--- src/rtl/dmd_pattern_fetch_sched_if.sv ---
// dmd_pattern_fetch_sched_if: burst read request port between the frame fetch scheduler and the memory reader.
interface dmd_pattern_fetch_sched_if #(
    parameter int ADDR_W = 27
);
    logic              mem_rd_req;
    logic [ADDR_W-1:0] mem_rd_addr;
    logic [7:0]        mem_rd_len;
    logic              mem_rd_ack;
    modport master (output mem_rd_req, mem_rd_addr, mem_rd_len, input mem_rd_ack);
    modport slave (input mem_rd_req, mem_rd_addr, mem_rd_len, output mem_rd_ack);
endinterface

--- src/rtl/dmd_pattern_fetch_sched.sv ---
// dmd_pattern_fetch_sched: per-trigger scheduler issuing FIFO-throttled read bursts for one DMD pattern.
// Define DMD_TRIG_QUEUE_EN to hold one trigger that arrives while a frame is in flight.
module dmd_pattern_fetch_sched #(
    parameter int ADDR_W            = 27,
    parameter int WORDS_PER_PATTERN = 6144,
    parameter int BURST_LEN         = 64,
    parameter int IDX_W             = 4
) (
    input  logic                 clk_g,
    input  logic                 rst,
    input  logic                 trigger,
    input  logic                 mem_preload_done,
    input  logic [ADDR_W-1:0]    cfg_base_addr,
    input  logic [IDX_W-1:0]     cfg_num_patterns,
    input  logic                 fifo_prog_full,
    dmd_pattern_fetch_sched_if.master mem,
    output logic                 busy,
    output logic [IDX_W-1:0]     pattern_idx,
    output logic                 frame_done,
    output logic                 trigger_overrun
);
    localparam int NBURST = WORDS_PER_PATTERN / BURST_LEN;
    localparam int CNT_W  = NBURST > 1 ? $clog2(NBURST) : 1;
    typedef enum logic [1:0] {IDLE, WAIT_ROOM, REQ, DONE} state_t;
    state_t state, state_n;
    logic trig_q, trig_ev, start, overrun_n, last;
    logic [ADDR_W-1:0] addr;
    logic [CNT_W-1:0]  burst_cnt;
    logic [IDX_W-1:0]  nump;
    assign trig_ev = trigger & ~trig_q;
    assign last = burst_cnt == CNT_W'(NBURST - 1);
    assign mem.mem_rd_addr = addr;
    assign mem.mem_rd_len = 8'(BURST_LEN - 1);
`ifdef DMD_TRIG_QUEUE_EN
    logic pend;
    assign start = state == IDLE && mem_preload_done && (trig_ev || pend);
    assign overrun_n = trig_ev && state != IDLE && pend;
    always_ff @(posedge clk_g) begin
        if (rst) pend <= 1'b0;
        else if (start) pend <= 1'b0;
        else if (trig_ev && state != IDLE) pend <= 1'b1;
    end
`else
    assign start = state == IDLE && mem_preload_done && trig_ev;
    assign overrun_n = trig_ev && state != IDLE;
`endif
    always_ff @(posedge clk_g) begin
        if (rst) state <= IDLE;
        else state <= state_n;
    end
    always_comb begin
        state_n = state;
        case (state)
            IDLE:      state_n = start ? WAIT_ROOM : IDLE;
            WAIT_ROOM: state_n = fifo_prog_full ? WAIT_ROOM : REQ;
            REQ:       state_n = !mem.mem_rd_ack ? REQ : last ? DONE : WAIT_ROOM;
            default:   state_n = IDLE;
        endcase
    end
    // Outputs are flopped from the next state so they line up with the state register.
    always_ff @(posedge clk_g) begin
        if (rst) begin
            trig_q          <= 1'b0;
            addr            <= '0;
            burst_cnt       <= '0;
            nump            <= IDX_W'(1);
            pattern_idx     <= '0;
            mem.mem_rd_req  <= 1'b0;
            busy            <= 1'b0;
            frame_done      <= 1'b0;
            trigger_overrun <= 1'b0;
        end else begin
            trig_q          <= trigger;
            mem.mem_rd_req  <= state_n == REQ;
            busy            <= state_n != IDLE;
            frame_done      <= state_n == DONE;
            trigger_overrun <= overrun_n;
            if (start) begin
                nump      <= cfg_num_patterns == '0 ? IDX_W'(1) : cfg_num_patterns;
                addr      <= cfg_base_addr + ADDR_W'(pattern_idx) * ADDR_W'(WORDS_PER_PATTERN);
                burst_cnt <= '0;
            end
            if (state == REQ && mem.mem_rd_ack) begin
                addr      <= addr + ADDR_W'(BURST_LEN);
                burst_cnt <= burst_cnt + CNT_W'(1);
            end
            if (state == DONE)
                pattern_idx <= pattern_idx >= nump - IDX_W'(1) ? '0 : pattern_idx + IDX_W'(1);
        end
    end
endmodule
--- src/flat_wrapper.sv ---
// flat-port wrapper written by rule: the top's interface ports become plain ports
module dmd_pattern_fetch_sched_flat 
#(
    parameter int ADDR_W            = 27,
    parameter int WORDS_PER_PATTERN = 6144,
    parameter int BURST_LEN         = 64,
    parameter int IDX_W             = 4
)
  (clk_g, rst, trigger, mem_preload_done, cfg_base_addr, cfg_num_patterns, fifo_prog_full, busy, pattern_idx, frame_done, trigger_overrun, mem_mem_rd_req, mem_mem_rd_addr, mem_mem_rd_len, mem_mem_rd_ack);
  dmd_pattern_fetch_sched_if #(.ADDR_W(ADDR_W)) mem_i ();
  input  logic clk_g;
  input  logic rst;
  input  logic trigger;
  input  logic mem_preload_done;
  input  logic [ADDR_W-1:0] cfg_base_addr;
  input  logic [IDX_W-1:0] cfg_num_patterns;
  input  logic fifo_prog_full;
  output logic busy;
  output logic [IDX_W-1:0] pattern_idx;
  output logic frame_done;
  output logic trigger_overrun;
  output wire logic [$bits(mem_i.mem_rd_req)-1:0] mem_mem_rd_req;
  output wire logic [$bits(mem_i.mem_rd_addr)-1:0] mem_mem_rd_addr;
  output wire logic [$bits(mem_i.mem_rd_len)-1:0] mem_mem_rd_len;
  input wire logic [$bits(mem_i.mem_rd_ack)-1:0] mem_mem_rd_ack;
  assign mem_mem_rd_req = mem_i.mem_rd_req;
  assign mem_mem_rd_addr = mem_i.mem_rd_addr;
  assign mem_mem_rd_len = mem_i.mem_rd_len;
  assign mem_i.mem_rd_ack = mem_mem_rd_ack;
  dmd_pattern_fetch_sched #(.ADDR_W(ADDR_W), .WORDS_PER_PATTERN(WORDS_PER_PATTERN), .BURST_LEN(BURST_LEN), .IDX_W(IDX_W)) u_core (.clk_g(clk_g), .rst(rst), .trigger(trigger), .mem_preload_done(mem_preload_done), .cfg_base_addr(cfg_base_addr), .cfg_num_patterns(cfg_num_patterns), .fifo_prog_full(fifo_prog_full), .mem(mem_i), .busy(busy), .pattern_idx(pattern_idx), .frame_done(frame_done), .trigger_overrun(trigger_overrun));
endmodule
--- config.mk ---
export PLATFORM = ihp-sg13g2
export DESIGN_NAME = dmd_pattern_fetch_sched_flat
export DESIGN_NICKNAME = d
export VERILOG_FILES = /design/src/rtl/dmd_pattern_fetch_sched_if.sv /design/src/rtl/dmd_pattern_fetch_sched.sv /design/src/flat_wrapper.sv
export SDC_FILE = /design/constraint.sdc
export NUM_CORES = 1
export LEC_CHECK = 0
export CORE_MARGIN = 24
export CORE_UTILIZATION = 45
export CTS_BUF_LIST = sg13g2_buf_16
export CTS_CLUSTER_SIZE = 8
export DETAILED_ROUTE_END_ITERATION = 8
export DONT_BUFFER_PORTS = 1
export GPL_TIMING_DRIVEN = 0
export SYNTH_ARGS = -nofsm -noshare
export SYNTH_HDL_FRONTEND = slang
export SYNTH_SLANG_ARGS = --single-unit
--- constraint.sdc ---
create_clock -name clk_g -period 2.75 [get_ports clk_g]
set_input_delay 0.1375 -clock clk_g [delete_from_list [all_inputs] [get_ports clk_g]]
set_output_delay 0.1375 -clock clk_g [all_outputs]
set_load 0.02 [all_outputs]
# After elaboration in Yosys (flattened, before gate mapping)
# Index checks and enable logic that the tools add are counted.
[totals]
ff_bits = 49
latch_bits = 0
ramBits = 0
rom_bits = 0
input_bits = 37
word_cells = 45
n_memories = 0
[op_classes]
add_sub_neg = 5
multipliers = 1
n_div = 0
n_lt_le_gt_ge = 1
n_eq_ne = 6
shift = 0
mux = 11
bitwise = 2
reduce_logical = 9
[op_table]
columns = ["cell", "n"]
rows = [
  ["27-bit 2-to-1 mux", 2],
  ["27-bit by 17-bit adder with 27-bit output", 1],
  ["27-bit by 7-bit adder with 27-bit output, second input constant", 1],
  ["7-bit 2-to-1 mux", 2],
  ["2-bit equality test, second input constant", 4],
  ["4-bit 2-to-1 mux", 2],
  ["7-bit by 1-bit adder with 7-bit output, second input constant", 1],
  ["7-bit equality test, second input constant", 1],
  ["4-bit by 2-bit multiplier with 6-bit output, second input constant", 1],
  ["2-bit 2-to-1 mux", 3],
  ["2-bit case mux with 3 select lines", 1],
  ["2-bit nonzero test", 3],
  ["4-bit by 1-bit adder with 4-bit output, second input constant", 1],
  ["4-bit greater-or-equal comparator", 1],
  ["1-bit logical AND", 4],
  ["4-bit logical NOT", 1],
  ["4-bit by 1-bit subtractor with 4-bit output, second input constant", 1],
  ["2-bit by 1-bit equality test with 1-bit output, second input constant", 1],
  ["2-bit logical NOT", 1],
  ["1-bit AND", 1],
  ["1-bit 2-to-1 mux", 1],
  ["1-bit NOT", 1],
]

# Depth between registers and ports, before layout
# Gate-level depths: netlist of run 1.
[logic_depth]
ltp_word = 6
mapped_depth = 10
ltp_nobuf = 8

# Least setup slack after synthesis of run 1
# OpenSTA, ideal clock, no wires.
[synth_timing]
kind = "flip-flop to flip-flop"
start = "register u_core.pattern_idx[2]"
end = "register u_core.addr[24] (netlist: u_core.mem.mem_rd_addr[24])"
setup_ns = 0.127
arrival_ns = 1.523
t_required_ns = 2.623
slack_ns = 1.100
path_stages_with_launch = 10
n_path_buf = 1
period_less_slack_ns = 1.650
cell_sequence = "dfrbpq_1 -> and2_1 -> nor4_2 -> a221oi_1 -> a21o_2 -> a221oi_1 -> nor3_2 -> buf_8 -> and4_1 -> nor4_2"
[synth_via]
elab_chain_cells = 4
[synth_lines]
columns = ["item", "line", "source"]
rows = [
  ["from (decl)", "dmd_pattern_fetch_sched.sv:18", "output logic [IDX_W-1:0] pattern_idx,"],
  ["from (signal assigned)", "dmd_pattern_fetch_sched.sv:88", "pattern_idx <= pattern_idx >= nump - IDX_W'(1) ? '0 : pattern_idx + IDX_W'(1);"],
  ["4-bit by 2-bit multiplier with 6-bit output", "dmd_pattern_fetch_sched.sv:80", "addr <= cfg_base_addr + ADDR_W'(pattern_idx) * ADDR_W'(WORDS_PER_PATTERN);"],
  ["27-bit by 17-bit adder with 27-bit output", "dmd_pattern_fetch_sched.sv:80", ""],
  ["27-bit 2-to-1 mux", "dmd_pattern_fetch_sched.sv:78", "if (start) begin"],
  ["27-bit 2-to-1 mux", "dmd_pattern_fetch_sched.sv:83", "if (state == REQ && mem.mem_rd_ack) begin"],
  ["to (signal assigned)", "dmd_pattern_fetch_sched.sv:80", ""],
  ["to (signal assigned)", "dmd_pattern_fetch_sched.sv:84", "addr <= addr + ADDR_W'(BURST_LEN);"],
  ["to (decl)", "dmd_pattern_fetch_sched.sv:27", "logic [ADDR_W-1:0] addr;"],
]
# Every way passes these cells. The select of a mux whose other input is x is not followed.
# A chain may end at the register's enable or synchronous reset.

# Worst setup path in the final report of run 1
[layout_timing]
start = "register u_core.pattern_idx[1]"
end = "register u_core.addr[20] (netlist: u_core.mem.mem_rd_addr[20])"
# Same word-level chain as after synthesis.

==> results.md, run 1 <==
* I/O pins at 80
* Worst Path Required at 2.77 ns
* WL Metal3 at 6.509 mm
* Peak VDD IR at 2.678 mV
* Fraction of layout cells with a size suffix above 1 at 6.067%
* CTS HTree Levels at 3
* Final min period at 2.326 ns
* Syn avg cell area at 14.29 um^2
* Int Pwr at 1.530 mW
* F_max at 430.0 MHz
* Die Ht at between 150 and 200 um
* Metal2 wire length at ~7.0 mm
* Die ar. at between 20,000 and 30,000 um^2
* Initial DRC Count at between 200 and 300
* Worst Path Max Fanout at 8
* CORE AREA at 12,630 um^2
* Register area share after synthesis at between 30% and 40%
* CTS clock-pin slew for the worst setup and hold paths at 0.02 ns
* Setup Fix Bufs, Post-CTS at 0
* Top delay family on crit path: compound AO/OA/AOI/OAI gates
* Reg2reg path depth at 12
* Initial antenna violation count at 0
* Max incr delay on CP at 0.32 ns
* Placed cells at 495
* Most common cell after layout, fill and taps aside: tiehi
* Hold Path Class: input pin to flip-flop
* Clock Skew at ~0.0024 ns
* Post-Syn Instances at between 400 and 500
* WL final at roughly 14 mm
* Global-route wire length before repair at 21.28 mm
* Switching share of total power at ~18%
* CP endpoint kind: flip-flop
* Worst-Skew Late Latency at 0.16 ns
* Antenna Cells at 0
* Slew Viols, Final at 0
* Slew HR at 83.79%
* Hold Buf Count CTS at 0
* Reg power frac at 55.6%
* Post-Syn Area at 6017 um^2
* DRC at 0
* CP Depth at 12
* RSZ-0062 raised after global routing: no
* Vias in the first global route at 3,090
* Starting Density at 47.64%
* IO Port Bufs at 0
* Fin worst setup slack at approximately 0.42 ns
* Final Cycle Share at 84.58%
* Area growth, synth to finish at 16.35%
* DIE WIDTH at 163.6 um
* Yosys cell types at 36
* Post-synth top flop: dfrbpq_1
* Final HPWL DP at 11.33 mm
* Yosys warns at 1
* Combinational power share at under 10%
* Pleak at 380.2 nW
* Post-CTS resize count at 0
* PD cells at about 270 nW/um^2
* Max cap viols at 0
* Slew @ Worst Pin at 0.4064 ns
* Clock root buffer: buf_16
* Total gr overflow at 0
* DR top layer: Metal4
* Critical path type: flip-flop to flip-flop
* Max clock buf depth at 2
* Critical path buffer and inverter count at 4
* Clock network fraction of design power at a little under two fifths
* CP cell instances: buf_8, buf_1, nand3b_1, and3_1, o21ai_1, a21o_2, a221oi_1, nor3_2, buf_8, buf_1, a21oi_2, a221oi_1
* Worst Setup Start Kind: flip-flop
* Site row count at 29
* TritonCTS clock tree: done
* RePlAce Congestion at ~0.53
* Nets at 543
* Switching pwr at 333.2 uW
* Pre-CTS setup slack at ~0.44 ns
* Arr. time, crit path at 2.35 ns
* Number of buffers created by CTS at 9
* Largest net degree at the start of global routing at 9
* Crit path max-delay cell type: dfrbpq_1
* Yosys reg bits at slightly below 50
* Max-fanout violation count at 0
* Clk sinks at about 50
* Vias/cell at 6.068
* GRT Util Overall at slightly above 7%
* Post-route ant nets at 0
* Fin cells at 511
* Status: finished clean
* Setup TNS at 0 ns
* Commonest cells after routing, fill and taps aside: 55 x tiehi, 49 x dfrbpq_1, 45 x buf_1, 44 x nor2_1, 42 x nand2_1
* # Taps at 0
* Total vias in the final route at around 3,100
* Detailed-router iteration count before antenna repair at 4
* Final setup fails at 0
* DR WL Metal4 at 381 um
* Final hold violation count at 0
* Worst hold path depth at 1
* DR WL/cell at 27.24 um
-- per-stage QoR --
step | power (mW) | instance area (um^2) | util, % | hold WS (ns)
floorplan | 1.123 | 6416 | - | 0.2372
global placement | 1.153 | 6416 | 50.80 | 0.2416
detailed placement | 1.161 | 6554 | 51.90 | 0.2434
CTS | 1.875 | 7000 | 55.43 | 0.05918
global route | 1.924 | 7000 | 55.43 | 0.05625
finish | 1.863 | 7000 | 55.43 | 0.07497
-- layer usage --
metal   up-vias  track usage [%]
Metal1     1613                -
Metal2     1399            17.31
Metal3       89            12.08
Metal4        0                0
Metal5        -                0
-- power groups by stage --
stage               logic [mW]  clock network [mW]  registers [mW]
finish                   0.119               0.709            1.04
CTS                      0.118               0.720            1.04
detailed placement       0.117                   0            1.04
floorplan               0.0882                   0            1.03
global route             0.135               0.749            1.04
global placement         0.110                   0            1.04
-- worst reg2reg max path, delay by kind of cell (launching register included) --
| family | cells | stage delay, ns |
|---|---|---|
| compound gates | 5 | 0.72 |
| buf+inv | 4 | 0.62 |
| flops | 1 | 0.32 |
| simple gates | 3 | 0.53 |
-- cells in the mapped netlist, types with 4 or more instances --
cell type | count | share of area [%]
a21o_1 | 7 | 1.5
a21oi_1 | 41 | 6.2
a21oi_2 | 5 | 1.2
a221oi_1 | 7 | 1.7
a22oi_1 | 7 | 1.3
and2_1 | 12 | 1.8
and3_1 | 4 | 0.84
and4_1 | 8 | 1.9
buf_1 | 26 | 3.1
dfrbpq_1 | 49 | 40
inv_1 | 17 | 1.5
mux2_1 | 5 | 1.5
nand2_1 | 42 | 5.1
nand2b_1 | 15 | 2.3
nand3_1 | 14 | 2.1
nand3b_1 | 6 | 1.3
nand4_1 | 8 | 1.4
nor2_1 | 44 | 5.3
nor2b_1 | 12 | 1.8
nor3_1 | 18 | 2.7
nor4_2 | 6 | 2.2
o21ai_1 | 33 | 5.0
or2_1 | 4 | 0.60
xnor2_1 | 8 | 1.9
xor2_1 | 4 | 0.97
-- cells by family after synthesis --
family	count (synthesis)	share of synthesized area, %
compound gates	101	17.03
xor+xnor	12	2.895
buf+inv	48	6.755
flops	49	39.90
mux	5	1.508
other cells	2	0.2413
simple gates	204	31.67
-- final timing paths --
kind	start	end	slack, ns
worst max-delay path	u_core.pattern_idx[1]$_SDFFE_PP0P_	u_core.mem.mem_rd_addr[20]$_SDFFE_PP0P_	0.42
worst min-delay path	trigger	u_core.trig_q$_SDFF_PP0_	0.07
worst max register to register	u_core.pattern_idx[1]$_SDFFE_PP0P_	u_core.mem.mem_rd_addr[20]$_SDFFE_PP0P_	0.42
worst min register to register	u_core.nump[3]$_SDFFE_PP0P_	u_core.nump[3]$_SDFFE_PP0P_	0.31
-- area by class of cell --
cell class / instances / area, um^2
clock buffers: 9 / 408.2
fillers: 723 / 5628
repair buffers: 19 / 137.9
plain buffers: 31 / 313.9
tie cells: 57 / 413.7
clock inverters: 7 / 38.10
flip-flops and latches: 49 / 2400
multi-input cells: 322 / 3195
inverters: 17 / 92.53
-- flip-flops by register name, summed over array words and instances (netlist names) --
register                flops
u_core.pattern_idx          4
u_core.nump                 4
u_core.mem.mem_rd_addr     27
u_core.burst_cnt            7
u_core.busy                 1
u_core.frame_done           1
u_core.trig_q               1
u_core.mem.mem_rd_req       1
u_core.state                2
u_core.trigger_overrun      1
Power figures use the tool's default switching activity.
==> inputs of run 2 (changes only) <==
==> constraint.sdc (replaced) <==
create_clock -name clk_g -period 2.17 [get_ports clk_g]
set_input_delay 0.1085 -clock clk_g [delete_from_list [all_inputs] [get_ports clk_g]]
set_output_delay 0.1085 -clock clk_g [all_outputs]
set_load 0.02 [all_outputs]
==> run 2 against run 1 <==
Effect of this change: critical path type unchanged; critical path depth grew 1; cell count grew 1.4%; design area grew 0.83%; largest cell class unchanged.
==> results.md, run 2 (synthesis gave the netlist of run 1 again) <==
* Worst-Skew Late Latency at 0.16 ns (about the same)
* Worst Hold End: u_core.trig_q$_SDFF_PP0_
* Final hold violation count at 0 (unchanged)
* Worst Path Max Fanout at 8 (unchanged)
* Final min period at 2.051 ns (-0.2748 ns)
* I/O pins at 80 (unchanged)
* Reg power frac at 55.5% (about the same)
* Fin cells at 518 (+1.4%)
* Commonest cells after routing, fill and taps aside: 55 x tiehi, 50 x buf_1, 47 x dfrbpq_1, 44 x nor2_1, 42 x nand2_1
* Max cap viols at 0 (unchanged)
* Switching pwr at 423.4 uW (+27%)
* Most common cell after layout, fill and taps aside: tiehi
* DRC at 0 (unchanged)
* # Taps at 0 (unchanged)
* Slew @ Worst Pin at 0.4157 ns (+0.009243 ns)
* IO Port Bufs at 0 (unchanged)
* Die Ht at 163.6 um (unchanged)
* DR WL/cell at 27.06 um (-0.65%)
* CTS clock-pin slew for the worst setup and hold paths at 0.02 ns (about the same)
* Clk sinks at 49 (unchanged)
* GRT Util Overall at 7.220% (about the same)
* Number of buffers created by CTS at 9 (unchanged)
* CORE AREA at 12,630 um^2 (unchanged)
* Hold Path Class: input pin to flip-flop
* RePlAce Congestion at 0.5344 (unchanged)
* DR WL Metal4 at 415 um (+8.9%)
* Critical path type: flip-flop to flip-flop
* Setup TNS at 0 ns (unchanged)
* Switching share of total power at 17.91% (+0.033 points)
* Vias/cell at 6.068 (about the same)
* Placed cells at 495 (unchanged)
* Slew Viols, Final at 0 (unchanged)
* Nets at 550 (+1.3%)
* Vias in the first global route at 3,096 (+0.19%)
* Worst R2R Start: u_core.pattern_idx[1]$_SDFFE_PP0P_
* Reg2reg end: u_core.mem.mem_rd_addr[24]$_SDFFE_PP0P_
* F_max at 487.6 MHz (+13%)
* Antenna Cells at 0 (unchanged)
* Fraction of layout cells with a size suffix above 1 at 6.757% (+0.69 points)
* Final HPWL DP at 11.33 mm (unchanged)
* Metal2 wire length at 7.115 mm (+1.2%)
* WL final at 14.02 mm (+0.71%)
* Slew HR at 83.42% (-0.37 points)
* Worst Path Required at 2.20 ns (-0.57 ns)
* Total vias in the final route at 3,143 (+1.4%)
* Reg2reg path depth at 13 (+1)
* R2R Setup Slk at 0.12 ns (-0.31 ns)
* Status: finished clean
* WL Metal3 at 6.487 mm (-0.34%)
* Initial antenna violation count at 0 (unchanged)
* Clock network fraction of design power at 38.0% (about the same)
* Largest net degree at the start of global routing at 9 (unchanged)
* Global-route wire length before repair at 21.29 mm (about the same)
* Fin worst setup slack at 0.1189 ns (-0.3052 ns)
* PD cells at 334.9 nW/um^2 (+26%)
* Pre-CTS setup slack at -0.1356 ns (-0.5800 ns)
* Total gr overflow at 0 (unchanged)
* DIE WIDTH at 163.6 um (unchanged)
* Worst hold path depth at 1 (unchanged)
* TritonCTS clock tree: done
* Max reg flops at 27 (unchanged)
* CP endpoint kind: flip-flop
* Site row count at 29 (unchanged)
* Die ar. at 26,770 um^2 (unchanged)
* Int Pwr at 1.940 mW (+27%)
* Final setup fails at 0 (unchanged)
* Clock root buffer: buf_16
* Power Total at 2.363 mW (+27%)
* Pleak at 377.0 nW (-0.86%)
* Starting Density at 47.64% (unchanged)
* Arr. time, crit path at 2.08 ns (-0.27 ns)
* Min-delay src: trigger
* Detailed-router iteration count before antenna repair at 4 (unchanged)
* Initial DRC Count at 228 (-8.8%)
* Worst Setup Start Kind: flip-flop
* Peak VDD IR at 6.212 mV (+130%)
* Clock Skew at 0.002385 ns (+0.000007330 ns)
* Combinational power share at 6.4% (about the same)
* Max-fanout violation count at 0 (unchanged)
* Post-route ant nets at 0 (unchanged)
* CTS HTree Levels at 3 (unchanged)
* Max clock buf depth at 2 (unchanged)
* Final Cycle Share at 94.52% (+9.9 points)
* Area growth, synth to finish at 17.31%
run 2: power groups by stage:
| stage | clock (mW) | combinational, mW | sequential (mW) |
|---|---|---|---|
| 6_report | 0.899 | 0.152 | 1.31 |
| 5_1_grt | 0.950 | 0.172 | 1.32 |
| 4_1_cts | 0.913 | 0.149 | 1.31 |
| 3_3_place_gp | 0 | 0.139 | 1.32 |
| 3_5_place_dp | 0 | 0.148 | 1.32 |
| 2_1_floorplan | 0 | 0.112 | 1.31 |
run 2: final cells by class:
class	instances	area, um^2
Buffer	31	313.9
Clock buffer	9	408.2
Clock inverter	7	38.10
Fill cell	723	5570
Inverter	17	92.53
Multi-Input combinational cell	322	3195
Sequential cell	49	2404
Tie cell	57	413.7
Timing Repair Buffer	26	192.3
run 2: timing repair:
item                                    4_1_cts  5_1_grt
endpoints found under the setup margin        7        7
gates resized for setup                       2        2
hold buffers                                  0        0
endpoints found under the hold margin         0        0
setup buffers                                 0        7
pin swaps                                     0        6
run 2: per-stage QoR:
step           util, %  hold WS (ns)  cell area [um^2]
2_1_floorplan        -        0.2082              6416
3_3_place_gp     50.80        0.2126              6416
3_5_place_dp     51.90        0.2144              6554
4_1_cts          55.46       0.03018              7004
5_1_grt          55.89       0.02725              7058
6_report         55.89       0.04607              7058
run 2: critical path, cell delays in order, from the launching register on:
cell and delay, ns:
dfrbpq_2 0.26, buf_8 0.11, buf_2 0.12, nand3b_1 0.13
buf_1 0.11, a21oi_2 0.08, o21ai_1 0.12, a21o_2 0.18
a221oi_1 0.24, nor3_2 0.13, buf_8 0.10, buf_2 0.13
and4_1 0.12, nor4_2 0.10
run 2: layer usage:
layer	GRT usage, %	vias up	share of wire, %
Metal5	0	-	0
Metal4	0	0	3.0
Metal3	12.10	87	46
Metal2	17.31	1428	51
Metal1	-	1628	-
run 2: how the worst max path moves through the flow:
| stage | startpoint | to | slack (ns) | cells past startpoint |
|---|---|---|---|---|
| CTS | u_core.pattern_idx[1]$_SDFFE_PP0P_ | u_core.mem.mem_rd_addr[25]$_SDFFE_PP0P_ | 0.04 | 12 |
| floorplan | u_core.pattern_idx[2]$_SDFFE_PP0P_ | u_core.mem.mem_rd_addr[24]$_SDFFE_PP0P_ | 0.52 | 9 |
| global placement | u_core.pattern_idx[2]$_SDFFE_PP0P_ | u_core.mem.mem_rd_addr[20]$_SDFFE_PP0P_ | 0.25 | 9 |
| finish | u_core.pattern_idx[1]$_SDFFE_PP0P_ | u_core.mem.mem_rd_addr[24]$_SDFFE_PP0P_ | 0.12 | 13 |
| detailed placement | u_core.pattern_idx[1]$_SDFFE_PP0P_ | u_core.mem.mem_rd_addr[25]$_SDFFE_PP0P_ | -0.14 | 12 |
| global route | u_core.pattern_idx[1]$_SDFFE_PP0P_ | u_core.mem.mem_rd_addr[24]$_SDFFE_PP0P_ | -0.02 | 13 |
==> inputs of run 3 (changes only) <==
--- a/config.mk
+++ b/config.mk
@@ -12,6 +12,7 @@
 export DETAILED_ROUTE_END_ITERATION = 8
 export DONT_BUFFER_PORTS = 1
 export GPL_TIMING_DRIVEN = 0
+export PLACE_DENSITY = 0.71
 export SYNTH_ARGS = -nofsm -noshare
 export SYNTH_HDL_FRONTEND = slang
 export SYNTH_SLANG_ARGS = --single-unit
==> run 3 against run 2 <==
Effect of this change: critical path type unchanged; design area rose by 0.44%; worst setup slack improved by 0.062 ns; utilization rose by 0.24 points; via count barely moved; clock skew barely moved; largest power group unchanged; register-to-register slack improved by 0.06 ns; maximum frequency rose by 3.1%; highest routed layer is now Metal5.
==> results.md, run 3 (synthesis gave the netlist of run 1 again) <==
* Status: finished clean
* Number of buffers created by CTS at 9 (unchanged)
* Reg power frac at 55.5% (about the same)
* IO Port Bufs at 0 (unchanged)
* Max reg flops at 27 (unchanged)
* Global-route wire length before repair at 20.84 mm (-2.1%)
* Largest net degree at the start of global routing at 9 (unchanged)
* Final Cycle Share at 91.64% (-2.9 points)
* WL final at 13.85 mm (-1.2%)
* RSZ-0062 raised after global routing: no
* CORE AREA at 12,630 um^2 (unchanged)
* Slew Viols, Final at 0 (unchanged)
* Hold_ws at 0.04473 ns (-0.001336 ns)
* Clk sinks at 49 (unchanged)
* DRC at 0 (unchanged)
* CTS clock-pin slew for the worst setup and hold paths at 0.02 ns (about the same)
* Pleak at 376.7 nW (about the same)
* Initial antenna violation count at 0 (unchanged)
* Clock root buffer: buf_16
* Site row count at 29 (unchanged)
* Final min period at 1.989 ns (-0.06239 ns)
* Hold Path Class: input pin to flip-flop
* Total vias in the final route at 3,140 (-0.095%)
* Peak VDD IR at 16.54 mV (+170%)
* Critical path type: flip-flop to flip-flop
* I/O pins at 80 (unchanged)
* Worst Path Required at 2.19 ns (about the same)
* Total gr overflow at 0 (unchanged)
* Worst Path Max Fanout at 8 (unchanged)
* DR WL/cell at 26.53 um (-2.0%)
* Final HPWL DP at 11.17 mm (-1.5%)
* Most common cell after layout, fill and taps aside: tiehi
* Fraction of layout cells with a size suffix above 1 at 6.897% (+0.14 points)
* R2R Setup Slk at 0.18 ns (+0.06 ns)
* Max cap viols at 0 (unchanged)
* Max clock buf depth at 2 (unchanged)
* Antenna Cells at 0 (unchanged)
* Worst-Skew Late Latency at 0.16 ns (about the same)
* Clock network fraction of design power at 38.2% (+0.2 points)
* Post-route ant nets at 0 (unchanged)
* Vias/cell at 6.015 (-0.86%)
* Switching pwr at 425.6 uW (+0.53%)
* Final hold violation count at 0 (unchanged)
* Int Pwr at 1.939 mW (about the same)
* Switching share of total power at 18.00% (+0.081 points)
* Arr. time, crit path at 2.01 ns (-0.07 ns)
* # Taps at 0 (unchanged)
* Area growth, synth to finish at 17.82%
* Die ar. at 26,770 um^2 (unchanged)
* PD cells at 333.6 nW/um^2 (-0.36%)
* CTS HTree Levels at 3 (unchanged)
* Starting Density at 47.64% (unchanged)
* F_max at 502.8 MHz (+3.1%)
* Clock Skew at 0.002190 ns (-0.0001949 ns)
* Combinational power share at 6.3% (about the same)
* CP endpoint kind: flip-flop
* Vias in the first global route at 3,039 (-1.8%)
* Final setup fails at 0 (unchanged)
* Worst Setup Start Kind: flip-flop
* Die Ht at 163.6 um (unchanged)
* Commonest cells after routing, fill and taps aside: 55 x tiehi, 53 x buf_1, 47 x dfrbpq_1, 44 x nor2_1, 42 x nand2_1
* Hold Buf Count CTS at 0 (unchanged)
* Power Total at 2.365 mW (about the same)
* DIE WIDTH at 163.6 um (unchanged)
* Slew @ Worst Pin at 0.3013 ns (-0.1144 ns)
* Slew HR at 87.98% (+4.6 points)
* Nets at 554 (+0.73%)
* GRT Util Overall at 7.063% (-0.16 points)
* RePlAce Congestion at 0.5393 (+0.92%)
* Detailed-router iteration count before antenna repair at 4 (unchanged)
* Max-fanout violation count at 0 (unchanged)
* Initial DRC Count at 269 (+18%)
* TritonCTS clock tree: done
[run 3: changes by cell type in the layout (fill, tap and decap cells not counted), sizes merged]
| cell | before | now |
|---|---|---|
| buf | 66 | 70 |
[run 3: per-layer routing]
metal | share of wire [%] | global-route usage [%] | wire (um) | vias to the layer above
Metal4 | 2.9 | 0.03412 | 399 | 5
Metal3 | 47 | 11.99 | 6512 | 83
Metal1 | - | - | - | 1637
Metal2 | 50 | 16.70 | 6907 | 1415
Metal5 | 0.22 | 0 | 30 | -
[run 3: repair_timing]
action                     4_1_cts  5_1_grt
setup endpoints to repair        7        7
resized for setup                2        2
setup buffers                    0       11
pin swaps                        0        5
[run 3: path summary, 6_finish.rpt]
path                                       from                                      end  cells after the start
max          u_core.pattern_idx[2]$_SDFFE_PP0P_  u_core.mem.mem_rd_addr[18]$_SDFFE_PP0P_                     12
min                                     trigger                 u_core.trig_q$_SDFF_PP0_                      1
max reg2reg  u_core.pattern_idx[2]$_SDFFE_PP0P_  u_core.mem.mem_rd_addr[18]$_SDFFE_PP0P_                     12
min reg2reg    u_core.burst_cnt[6]$_SDFFE_PP0P_         u_core.burst_cnt[6]$_SDFFE_PP0P_                      2
[run 3: power by group through the flow]
stage | Sequential, mW | Combinational, mW | Clock (mW)
final | 1.31 | 0.150 | 0.903
after CTS | 1.31 | 0.148 | 0.921
after global placement | 1.32 | 0.137 | 0
after detailed placement | 1.32 | 0.146 | 0
after floorplan | 1.31 | 0.112 | 0
after global routing | 1.32 | 0.169 | 0.951
[run 3: worst max-delay path, cell delays in order, from the launching register on]
cell      delay (ns)
dfrbpq_2        0.26
buf_16          0.11
buf_1           0.16
a21oi_1         0.12
nand2_1         0.09
o21ai_1         0.09
a21o_2          0.17
a221oi_1        0.28
nor3_2          0.11
buf_8           0.10
buf_2           0.13
xnor2_1         0.11
o21ai_1         0.12
[run 3: final cells by class]
type | count | area [um^2]
fillers | 716 | 5539
flip-flops and latches | 49 | 2404
plain buffers | 31 | 313.9
multi-input cells | 322 | 3195
clock buffers | 9 | 408.2
tie cells | 57 | 413.7
inverters | 17 | 92.53
clock inverters | 7 | 38.10
repair buffers | 30 | 223.2
[run 3: stage by stage]
| step | cell area (um^2) | std cells | setup slack, ns | util, % | setup TNS, ns |
|---|---|---|---|---|---|
| floorplan | 6416 | 476 | 0.5202 | - | 0 |
| global placement | 6416 | 476 | 0.2582 | 50.80 | 0 |
| detailed placement | 6554 | 495 | -0.09359 | 51.90 | -0.5209 |
| CTS | 7004 | 511 | 0.05003 | 55.46 | 0 |
| global route | 7089 | 522 | 0.04060 | 56.14 | 0 |
| finish | 7089 | 522 | 0.1813 | 56.14 | 0 |
